**src/rtl/sweep_pkg.sv**
```systemverilog
// Shared types and width helpers for the
// partition sweep controller and its helpers.
package sweep_pkg;

  typedef enum logic [2:0] {
    IDLE,
    APPLY,
    SAMPLE,
    EMIT,
    DONE
  } state_t;

  function automatic int clog2(input int v);
    int r;
    r = 0;
    while ((1 << r) < v) r = r + 1;
    return r;
  endfunction

  localparam int DEF_NUM_IN  = 7;
  localparam int DEF_NUM_OUT = 4;
  localparam int W_HD  = clog2(DEF_NUM_OUT + 1);
  localparam int W_SUM = DEF_NUM_IN + W_HD;

endpackage

```
**src/rtl/partition_sweep_ctrl_hamming.sv**
```systemverilog
// Hamming distance between two equal-width
// words: popcount(a ^ b).
module hamming_popcount
  import sweep_pkg::*;
#(
  parameter int WIDTH = 4,
  localparam int W_CNT = clog2(WIDTH + 1)
) (
  input  logic [WIDTH-1:0] a,
  input  logic [WIDTH-1:0] b,
  output logic [W_CNT-1:0] count
);

  // Count differing bit positions.
  always_comb begin
    count = '0;
    for (int i = 0; i < WIDTH; i++) begin
      count = count + W_CNT'(a[i] ^ b[i]);
    end
  end

endmodule

```
**src/rtl/partition_sweep_ctrl.sv**
```systemverilog
// Exhaustive truth-table sweep of one partition
// with streamed records and error metrics.
module partition_sweep_ctrl
  import sweep_pkg::*;
#(
  parameter int NUM_IN  = 7,
  parameter int NUM_OUT = 4,
  parameter int SETTLE  = 1,
  localparam int HD_W  = clog2(NUM_OUT + 1),
  localparam int SUM_W = NUM_IN + HD_W
) (
  input  logic               clk,
  input  logic               rst_n,
  input  logic               start,
  input  logic               abort,
  output logic [NUM_IN-1:0]  pi,
  input  logic [NUM_OUT-1:0] po_approx,
  input  logic [NUM_OUT-1:0] po_exact,
  output logic               rec_valid,
  input  logic               rec_ready,
  output logic [NUM_IN-1:0]  rec_idx,
  output logic [NUM_OUT-1:0] rec_po,
  output logic [HD_W-1:0]    rec_hd,
  output logic               busy,
  output logic               done,
  output logic [NUM_IN:0]    err_count,
  output logic [SUM_W-1:0]   hd_sum,
  output logic [HD_W-1:0]    hd_max
);

  state_t state;
  state_t nxt;

  logic [3:0]        cnt;
  logic [NUM_IN-1:0] idx;
  logic [HD_W-1:0]   hd;
  logic              xfer;
  logic              last;
  logic              settle_end;
  logic              go;

  hamming_popcount #(
    .WIDTH(NUM_OUT)
  ) u_hd (
    .a    (po_approx),
    .b    (po_exact),
    .count(hd)
  );

  assign xfer       = rec_valid && rec_ready;
  assign last       = (idx == {NUM_IN{1'b1}});
  assign settle_end = (cnt == 4'(SETTLE - 1));
  assign go         = start && !abort;
  assign pi         = idx;
  assign rec_idx    = idx;

  // State register.
  always_ff @(posedge clk or negedge rst_n) begin
    if (!rst_n) state <= IDLE;
    else        state <= nxt;
  end

  // Next-state decode; abort wins over everything.
  always_comb begin
    nxt = state;
    unique case (state)
      IDLE:   if (go) nxt = APPLY;
      APPLY:  begin
        if (abort)           nxt = IDLE;
        else if (settle_end) nxt = SAMPLE;
      end
      SAMPLE: nxt = abort ? IDLE : EMIT;
      EMIT:   begin
        if (abort)     nxt = IDLE;
        else if (xfer) nxt = last ? DONE : APPLY;
      end
      DONE:   nxt = IDLE;
      default: nxt = IDLE;
    endcase
  end

  // Status outputs are pure state decodes.
  always_comb begin
    busy      = 1'b0;
    rec_valid = 1'b0;
    done      = 1'b0;
    unique case (1'b1)
      (state == APPLY):  busy = 1'b1;
      (state == SAMPLE): busy = 1'b1;
      (state == EMIT): begin
        busy      = 1'b1;
        rec_valid = 1'b1;
      end
      (state == DONE):   done = 1'b1;
      default: ;
    endcase
  end

  // Settle counter, pattern index, record and metrics.
  always_ff @(posedge clk or negedge rst_n) begin
    if (!rst_n) begin
      cnt       <= '0;
      idx       <= '0;
      rec_po    <= '0;
      rec_hd    <= '0;
      err_count <= '0;
      hd_sum    <= '0;
      hd_max    <= '0;
    end else begin
      if (state == APPLY && !abort && !settle_end)
        cnt <= cnt + 4'd1;
      else
        cnt <= '0;

      if (state == IDLE && go) begin
        idx       <= '0;
        err_count <= '0;
        hd_sum    <= '0;
        hd_max    <= '0;
      end

      if (state == SAMPLE && !abort) begin
        rec_po    <= po_approx;
        rec_hd    <= hd;
        err_count <= err_count + (NUM_IN + 1)'(hd != '0);
        hd_sum    <= hd_sum + SUM_W'(hd);
        if (hd > hd_max) hd_max <= hd;
      end

      if (state == EMIT && !abort && xfer && !last)
        idx <= idx + 1'b1;
    end
  end

endmodule

```
**config.mk**
```make
export PLATFORM = asap7
export DESIGN_NAME = partition_sweep_ctrl
export DESIGN_NICKNAME = d
export VERILOG_FILES = /design/src/rtl/sweep_pkg.sv /design/src/rtl/partition_sweep_ctrl_hamming.sv /design/src/rtl/partition_sweep_ctrl.sv
export SDC_FILE = /design/constraint.sdc
export NUM_CORES = 1
export LEC_CHECK = 0
export ABC_AREA = 1
export BUFFER_PORTS_ARGS = -buffer_cell BUFx4_ASAP7_75t_R
export CORE_AREA = 1.5 1.5 11.1 11.3
export CORNER = BC
export CTS_BUF_LIST = BUFx8_ASAP7_75t_R
export CTS_CLUSTER_DIAMETER = 40
export DETAILED_ROUTE_END_ITERATION = 8
export DIE_AREA = 0 0 12.6 12.8
export PLACE_DENSITY = 0.68
export SETUP_SLACK_MARGIN = 30.0
export SLEW_MARGIN = 0
export SYNTH_ARGS = -nofsm -noshare
export SYNTH_HDL_FRONTEND = slang
export SYNTH_HIERARCHICAL = 1
export SYNTH_MINIMUM_KEEP_SIZE = 0
export SYNTH_SLANG_ARGS = --single-unit
```
**constraint.sdc**
```tcl
# times in ps, capacitances in fF
create_clock -name clk -period 530 [get_ports clk]
set_input_delay 26.5 -clock clk [delete_from_list [all_inputs] [get_ports clk]]
set_output_delay 26.5 -clock clk [all_outputs]
set_load 1 [all_outputs]
```
==> results of run 1 <==
worst max-delay path: cells and delay by family:
family | cells | cell delay [ps]
compound gates | 1 | 16
buf+inv | 2 | 42
fa+ha+maj | 1 | 44
simple gates | 9 | 130
xor+xnor | 1 | 26
sequential cells by signal, indices dropped and copies added (netlist names):
signal and flops:
pi 7, rec_hd 3, cnt 4, hd_sum 10
state 3, hd_max 3, err_count 8, rec_po 4
per-layer routing:
metal	global-route usage [%]	vias to the layer above
M4	2.27	37
M5	1.92	0
M3	11.9	135
M2	12.5	1528
M1	-	1084
M7	0	-
M6	0	0
per-stage QoR:
step / total power [mW] / hold slack [ps] / utilization (%)
4_1_cts: 0.442 / 4.54 / 56.0
2_1_floorplan: 0.277 / 9.60 / -
5_1_grt: 0.455 / 3.87 / 56.0
3_5_place_dp: 0.334 / 41.6 / 54.5
3_3_place_gp: 0.333 / 41.6 / 54.5
6_report: 0.438 / 1.13 / 56.0
worst max-delay path by stage:
stage                       from                  endpoint  slack [ps]  depth (start not counted)
floorplan            po_exact[0]  err_count[6]$_DFFE_PN0P_         259                         13
global placement    po_approx[1]  err_count[6]$_DFFE_PN0P_         229                         14
detailed placement  po_approx[1]  err_count[6]$_DFFE_PN0P_         228                         14
CTS                 po_approx[1]  err_count[6]$_DFFE_PN0P_         265                         14
global route        po_approx[1]  err_count[6]$_DFFE_PN0P_         250                         14
finish              po_approx[0]  err_count[6]$_DFFE_PN0P_         265                         14
area by class of cell:
| type | instances | area share, % |
|---|---|---|
| multi-input combinational | 186 | 40.7 |
| tie | 42 | 3.63 |
| timing repair buffer | 58 | 11.7 |
| tap | 70 | 4.03 |
| inverter | 61 | 5.79 |
| clock buffer | 8 | 2.76 |
| sequential | 42 | 31.5 |
power by group through the flow:
stage               sequential (mW)  clock [mW]  combinational, mW
finish                        0.137       0.108              0.194
global route                  0.138       0.113              0.204
CTS                           0.137       0.109              0.196
detailed placement            0.138           0              0.196
global placement              0.138           0              0.195
floorplan                     0.136           0              0.141
cells in the final DEF, fill, tap and decap left out, types with 12 or more instances in the layout:
cell	Yosys	layout
BUFx4	0	57
AND3x1	13	13
DFFASRHQNx1	42	42
AOI21x1	13	13
AO21x1	14	14
INVx1	51	51
OAI21x1	12	12
TIEHIx1	1	42
NOR2x1	40	40
NAND2x1	22	22
kinds of logic (layout without fill, tap and decap cells):
logic type	after synthesis	after routing	synth area share, %
AOI/OAI and AO/OA	59	59	16.5
xor gates and xnor gates	12	12	4.79
adders and majority gates	2	2	1.00
buffers and inverters	77	127	10.3
DFF	42	42	39.1
other	1	42	0.107
and+or+nand+nor	113	113	28.2
==> reports/summary.txt, run 1 <==
CP Data Arrival Time: 287 ps
post-route antenna net violation count: 0
chip height: 12.8 um
H-tree Lvls: 2
worst slack at placement: 228 ps
Max-cap violations: 0
Clk pin slew, worst setup/hold paths: 12 ps
DR WL M4: 61 um
wl on M2: 281 um
Initial Util: 45.1%
Seq/Total Area, Yosys: 39.1%
register share of total power: 31.2%
# DRC: 0
synth cell count leaders: 51 x INVx1, 42 x DFFASRHQNx1, 40 x NOR2x1
CP max FO: 7
hold-fix buffers at CTS: 0
final setup fails: 0
# fillers: 495
share of layout cells above drive strength 1: 28.0%
area of the multi-input gates: 20.6 um^2
Power Internal: 0.277 mW
total negative setup slack: 0 ps
pwr dens: 8660 nW/um^2
# Post-CTS Setup Buffers: 0
Inserted Diodes: 0
Netlist cell types: 35
DP HPWL: 584 um
switching power: 0.162 mW
Layout Nets: 411
pins over their slew limit: 0
Top Ports: 58
TritonCTS Buffers: 5
Crit path top cell by count: NOR2x1
Placed Area: 49.2 um^2
most common cell in the netlist: INVx1
final wirelength: 743 um
cell count after synthesis: 306
worst-path cell chain: BUFx4 > XOR2x2 > FAx1 > INVx1 > NAND3x1 > NAND2x1 > NOR2x1 > AOI21x1 > NAND2x1 > NOR2x1 > NAND2x1 > NOR2x1 > NOR2x1 > NOR2x1
clock skew: 1.82 ps
TritonCTS clock tree: done
share of the synthesized area in the top cell type: 39.1%
routability cong.: 0.506
M3 Routed Length: 369 um
number of core rows: 35
Total Routing Usage GR: 5.86%
number of global-route vias before repair: 2689
RSZ-0062 raised after global routing: no
die width: 12.6 um
Placed Cells: 459
Synth Register Bits: 42
Overflow after GRT: 0
Max Clk Rate: 3770 MHz
synth top area cells: DFFASRHQNx1 39%, NOR2x1 8.6%, INVx1 5.5%
sequential cell area: 15.9 um^2
ys async rst share: 100%
Top FF cell, synth: DFFASRHQNx1
Period Utilization, post-route: 50.0%
slowest CP cell: FAx1
# clock sinks: 42
reg2reg setup slack: 304 ps
post_cts resized: 0
DR top layer: M5
Layout area overhead: 24.2%
CP Data Required Time: 552 ps
Longest Clk Path Bufs: 2
post-route insts no fill: 467
status: completed
Clock power frac: 24.6%
first-pass GRT wire length: 1270 um
cell taking the most area after synthesis: DFFASRHQNx1
HP Class: in -> async
DRT iter0 DRCs: 80
logic gate share of total power: 44.2%
Ys Warns: 33
worst-skew pair later-pin latency: 37 ps
Reg2Reg Depth: 5
largest net degree at the start of global routing: 43
Core Box Area: 90.3 um^2
routed len/inst: 1.59 um
fin worst setup slack: 265 ps
Final Hold Fails: 0
RR Endpoint: hd_sum[3]$_DFFE_PN0P_
Cell Area, Synth: 40.8 um^2
Root Buffer: BUFx8
Period minus WS final: 265 ps
switch share: 36.9%
Via Count: 2784
r2r startpoint: state[0]$_DFFE_PN0P_
Avg Cell Area, Syn: 0.133 um^2
CP endpoint kind: register
die area: 161 um^2
CP max stage delay: 44 ps
critical path class: in -> reg
Worst Max-Slew Pin Slew: 111 ps
VDD IR max: 0.00265 V
Static Leakage: 26.3 nW
Via density: 5.96
DR pass1 iterations: 4
Max-slew headroom: 65.3%
I/O Buffers: 57
CP Launch Type: input pin
Finished Cell Area: 50.6 um^2
No activity file was read; power rests on OpenSTA's default activity.
==> inputs of run 2 (changes only) <==
- clock period: 530 -> 270 ps (I/O delays scaled with it)
==> reports/summary.txt, run 2 (same netlist as run 1, synthesis figures left out) <==
chip height: 12.8 um
end-of-flow core utilization: 58.0%
number of core rows: 35
CP Launch Type: input pin
register share of total power: 30.9%
die width: 12.6 um
Clk pin slew, worst setup/hold paths: 12 ps
Period Utilization, post-route: 85.5%
switch share: 38.0%
Final Hold Fails: 0
Via density: 5.87
leading cell type in the layout, fill and taps excluded: BUFx4
RSZ-0062 raised after global routing: no
final setup fails: 0
largest net degree at the start of global routing: 43
CP Data Arrival Time: 253 ps
fin worst setup slack: 39.1 ps
Via Count: 2864
RR Endpoint: pi[4]$_DFFE_PN0P_
DR pass1 iterations: 3
CP Data Required Time: 292 ps
Period minus WS final: 231 ps
most frequent cells in the layout: 57 x BUFx4, 52 x INVx1, 42 x DFFASRHQNx1, 42 x TIEHIx1, 40 x NOR2x1
CP endpoint kind: register
Layout Nets: 432
Largest register FFs: 10
critical path class: in -> reg
routed len/inst: 1.58 um
# clock sinks: 42
Reg with most FFs: hd_sum
Longest Clk Path Bufs: 2
Inserted Diodes: 0
H-tree Lvls: 2
worst-skew pair later-pin latency: 37 ps
pins over their slew limit: 0
VDD IR max: 0.00506 V
TritonCTS Buffers: 5
HP Class: in -> async
worst slack at placement: 1.48 ps
share of layout cells above drive strength 1: 31.6%
total negative setup slack: 0 ps
Max Clk Rate: 4330 MHz
Layout area overhead: 28.6%
Total Routing Usage GR: 6.07%
# DRC: 0
clock skew: 2.05 ps
Max-cap violations: 0
Static Leakage: 28.2 nW
Root Buffer: BUFx8
r2r startpoint: pi[1]$_DFFE_PN0P_
Core Box Area: 90.3 um^2
number of global-route vias before repair: 2776
reg2reg setup slack: 67 ps
post-route antenna net violation count: 0
Power Internal: 0.537 mW
status: completed
final hold slack: 1.56 ps
CP max FO: 3
first-pass GRT wire length: 1320 um
routability cong.: 0.516
Reg2Reg Depth: 7
TritonCTS clock tree: done
Top Ports: 58
Initial Util: 45.1%
pwr dens: 16500 nW/um^2
logic gate share of total power: 48.0%
Clock power frac: 21.1%
switching power: 0.329 mW
final wirelength: 773 um
DP HPWL: 615 um
I/O Buffers: 57
die area: 161 um^2
Worst Max-Slew Pin Slew: 84.5 ps
DRT iter0 DRCs: 93
Max-slew headroom: 73.6%
Overflow after GRT: 0
run 2: cell count changes in the layout (fill, tap and decap cells not counted), moves of 2 or more:
cell / before / now
BUFx3: 1 / 14
BUFx2: 0 / 5
BUFx6f: 0 / 3
BUFx8: 8 / 6
run 2: final cells by class:
cell class | instances | area, um^2
repair buffers | 79 | 7.84
inverters | 61 | 2.97
flip-flops and latches | 42 | 15.9
multi-input cells | 186 | 20.6
tie cells | 42 | 1.84
clock buffers | 6 | 1.05
fillers | 502 | 37.9
well taps | 70 | 2.04
clock inverters | 2 | 0.102
run 2: power groups by stage:
stage	combinational (mW)	sequential [mW]	clock (mW)
floorplan	0.281	0.267	0
CTS	0.413	0.268	0.185
detailed placement	0.410	0.271	0
global route	0.436	0.271	0.191
global placement	0.409	0.270	0
finish	0.416	0.267	0.183
run 2: routing by layer:
metal	wire, um	share of wire (%)	GRT usage [%]	up-vias
M7	0	0	0	-
M6	0	0	0	0
M5	25	3.2	1.77	0
M4	60	7.8	2.27	35
M3	394	51	12.7	121
M2	292	38	12.8	1583
M1	-	-	-	1125
run 2: worst max-delay path by stage:
stage | cells after the start | startpoint | end
6_report | 14 | po_approx[0] | err_count[6]$_DFFE_PN0P_
3_5_place_dp | 14 | po_approx[0] | err_count[6]$_DFFE_PN0P_
2_1_floorplan | 10 | po_exact[1] | hd_sum[7]$_DFFE_PN0P_
3_3_place_gp | 14 | po_approx[1] | err_count[6]$_DFFE_PN0P_
5_1_grt | 14 | po_approx[0] | err_count[6]$_DFFE_PN0P_
4_1_cts | 14 | po_approx[0] | err_count[6]$_DFFE_PN0P_
run 2: timing repair:
item                       CTS  global route
hold endpoints to repair    46             0
hold buffers                 5             0
setup buffers                0             2
setup endpoints to repair    0             1
gates resized for setup      0             1
run 2: stage by stage:
step           cell area [um^2]  total power [mW]  cells
2_1_floorplan              42.7             0.548    347
3_3_place_gp               50.7             0.679    473
3_5_place_dp               50.7             0.681    473
4_1_cts                    52.2             0.866    486
5_1_grt                    52.4             0.898    488
6_report                   52.4             0.866    488
run 2: critical path, cell delays in order:
cell,delay (ps)
BUFx4,17
XOR2x2,26
FAx1,39
INVx1,23
XOR2x1,26
BUFx6f,17
NOR2x1,7
AOI21x1,15
NAND2x1,12
NOR2x1,13
NAND2x1,11
NOR2x1,13
NOR2x1,11
NOR2x1,8
==> inputs of run 3 (changes only) <==
- BUFFER_PORTS_ARGS: -buffer_cell BUFx4_ASAP7_75t_R -> default
- DONT_BUFFER_PORTS: default -> 1
- PLACE_DENSITY: 0.68 -> default
==> reports/summary.txt, run 3 (same netlist as run 1, synthesis figures left out) <==
status: completed
share of layout cells above drive strength 1: 20.1%
CP max stage delay: 40 ps
DP HPWL: 551 um
Layout Nets: 372
die width: 12.6 um
Period Utilization, post-route: 81.7%
TritonCTS clock tree: done
RR Endpoint: err_count[7]$_DFFE_PN0P_
largest net degree at the start of global routing: 43
CP Launch Type: input pin
Final Hold Fails: 0
Crit path top cell by count: NOR2x1
DR WL M4: 73 um
Hold Path Sink: rec_po[2]$_DFFE_PN0P_
Inserted Diodes: 0
first-pass GRT wire length: 1170 um
clock skew: 2.24 ps
I/O Buffers: 0
Max Clk Rate: 4530 MHz
switch share: 41.5%
post-route insts no fill: 428
Via density: 6.14
Static Leakage: 21.7 nW
CP Data Required Time: 293 ps
Power Internal: 0.446 mW
worst-path cell chain: XOR2x2 > FAx1 > INVx1 > AND3x2 > INVx3 > AOI21x1 > NAND2x1 > NOR2x1 > NAND2x1 > NOR2x1 > NOR2x1 > NOR2x1
Max-cap violations: 0
Via Count: 2629
HP Class: in -> reg
Longest Clk Path Bufs: 2
Crit path max-delay family: simple AND/OR/NAND/NOR gates
DR pass1 iterations: 2
die area: 161 um^2
CP endpoint kind: register
wl on M2: 278 um
routed len/inst: 1.71 um
worst hold stages: 3
most frequent cells in the layout: 51 x INVx1, 42 x DFFASRHQNx1, 42 x TIEHIx1
# clock sinks: 42
Min-Delay Startpoint: po_approx[2]
critical path class: in -> reg
CP max FO: 7
WP buf/inv: 2
pwr dens: 16600 nW/um^2
VDD IR max: 0.00421 V
H-tree Lvls: 2
M3 Routed Length: 342 um
r2r startpoint: state[0]$_DFFE_PN0P_
# DRC: 0
slowest CP cell: FAx1
Placed Cells: 405
final setup fails: 0
chip height: 12.8 um
register share of total power: 35.0%
Clock power frac: 22.5%
pins over their slew limit: 0
routability cong.: 0.506
total negative setup slack: 0 ps
worst-skew pair later-pin latency: 37 ps
CP Data Arrival Time: 243 ps
Worst Max-Slew Pin Slew: 142 ps
DRT iter0 DRCs: 58
Reg2Reg Depth: 7
Root Buffer: BUFx8
Largest register FFs: 10
leading cell type in the layout, fill and taps excluded: INVx1
Core Box Area: 90.3 um^2
post_cts resized: 0
TritonCTS Buffers: 5
number of global-route vias before repair: 2434
Total Routing Usage GR: 5.51%
Clk pin slew, worst setup/hold paths: 13 ps
Top Ports: 58
RSZ-0062 raised after global routing: no
Max-slew headroom: 55.7%
# fillers: 482
Layout area overhead: 12.7%
logic gate share of total power: 42.5%
final hold slack: 1.06 ps
reg2reg setup slack: 60 ps
final wirelength: 730 um
number of core rows: 35
post-route antenna net violation count: 0
Period minus WS final: 221 ps
Pwr Total: 0.763 mW
Overflow after GRT: 0
Initial Util: 45.1%
switching power: 0.317 mW
Reg with most FFs: hd_sum
[run 3: cell count changes in the layout (fill, tap and decap cells not counted), sizes merged]
cell	before	now
INV	63	64
BUF	85	24
[run 3: power by group through the flow]
stage | Sequential [mW] | Combinational, mW | Clock (mW)
after floorplan | 0.267 | 0.281 | 0
after global routing | 0.271 | 0.342 | 0.182
final | 0.267 | 0.325 | 0.172
after global placement | 0.271 | 0.297 | 0
after CTS | 0.268 | 0.324 | 0.176
after detailed placement | 0.272 | 0.298 | 0
[run 3: worst reg2reg max path, delay by kind of cell (launching register included)]
kind            cells  stage delay, ps
simple gates        4              92
flops               1              56
buf+inv             2              41
compound gates      1              17
[run 3: how the worst max path moves through the flow]
stage / slack, ps / end / cells past startpoint / from
global route: 35 / err_count[6]$_DFFE_PN0P_ / 13 / po_exact[0]
CTS: 45 / err_count[6]$_DFFE_PN0P_ / 12 / po_exact[1]
floorplan: 20 / hd_sum[7]$_DFFE_PN0P_ / 10 / po_exact[1]
detailed placement: 7 / err_count[6]$_DFFE_PN0P_ / 12 / po_exact[1]
finish: 49 / err_count[6]$_DFFE_PN0P_ / 12 / po_exact[0]
global placement: 8 / hd_sum[8]$_DFFE_PN0P_ / 11 / po_exact[0]
[run 3: repair_timing]
item,in CTS,in global routing
hold buffers,12,2
setup buffers,0,1
hold endpoints to repair,57,2
endpoints found under the setup margin,0,1
[run 3: layer usage]
layer,GRT usage [%],vias to the layer above,share of wire (%)
M2,11.9,1452,38
M3,10.7,124,47
M7,0,-,0
M6,0,0,0
M5,1.89,0,4.9
M1,-,1007,-
M4,2.52,46,10
[run 3: layout make-up]
class	instances	area, um^2	area share (%)
Sequential cell	42	15.9	34.7
Tap cell	70	2.04	4.44
Clock buffer	5	0.875	1.90
Multi-Input combinational cell	186	20.6	44.8
Inverter	61	2.97	6.47
Tie cell	42	1.84	4.00
Timing Repair Buffer	19	1.52	3.30
Clock inverter	3	0.190	0.413
[run 3: stage by stage]
stage | util (%) | worst slack (ps) | instance area [um^2]
6_report | 50.9 | 49.4 | 45.9
5_1_grt | 50.9 | 35.1 | 45.9
4_1_cts | 50.6 | 44.7 | 45.7
3_5_place_dp | 48.5 | 6.64 | 43.8
3_3_place_gp | 48.5 | 8.33 | 43.8
2_1_floorplan | - | 19.9 | 42.7
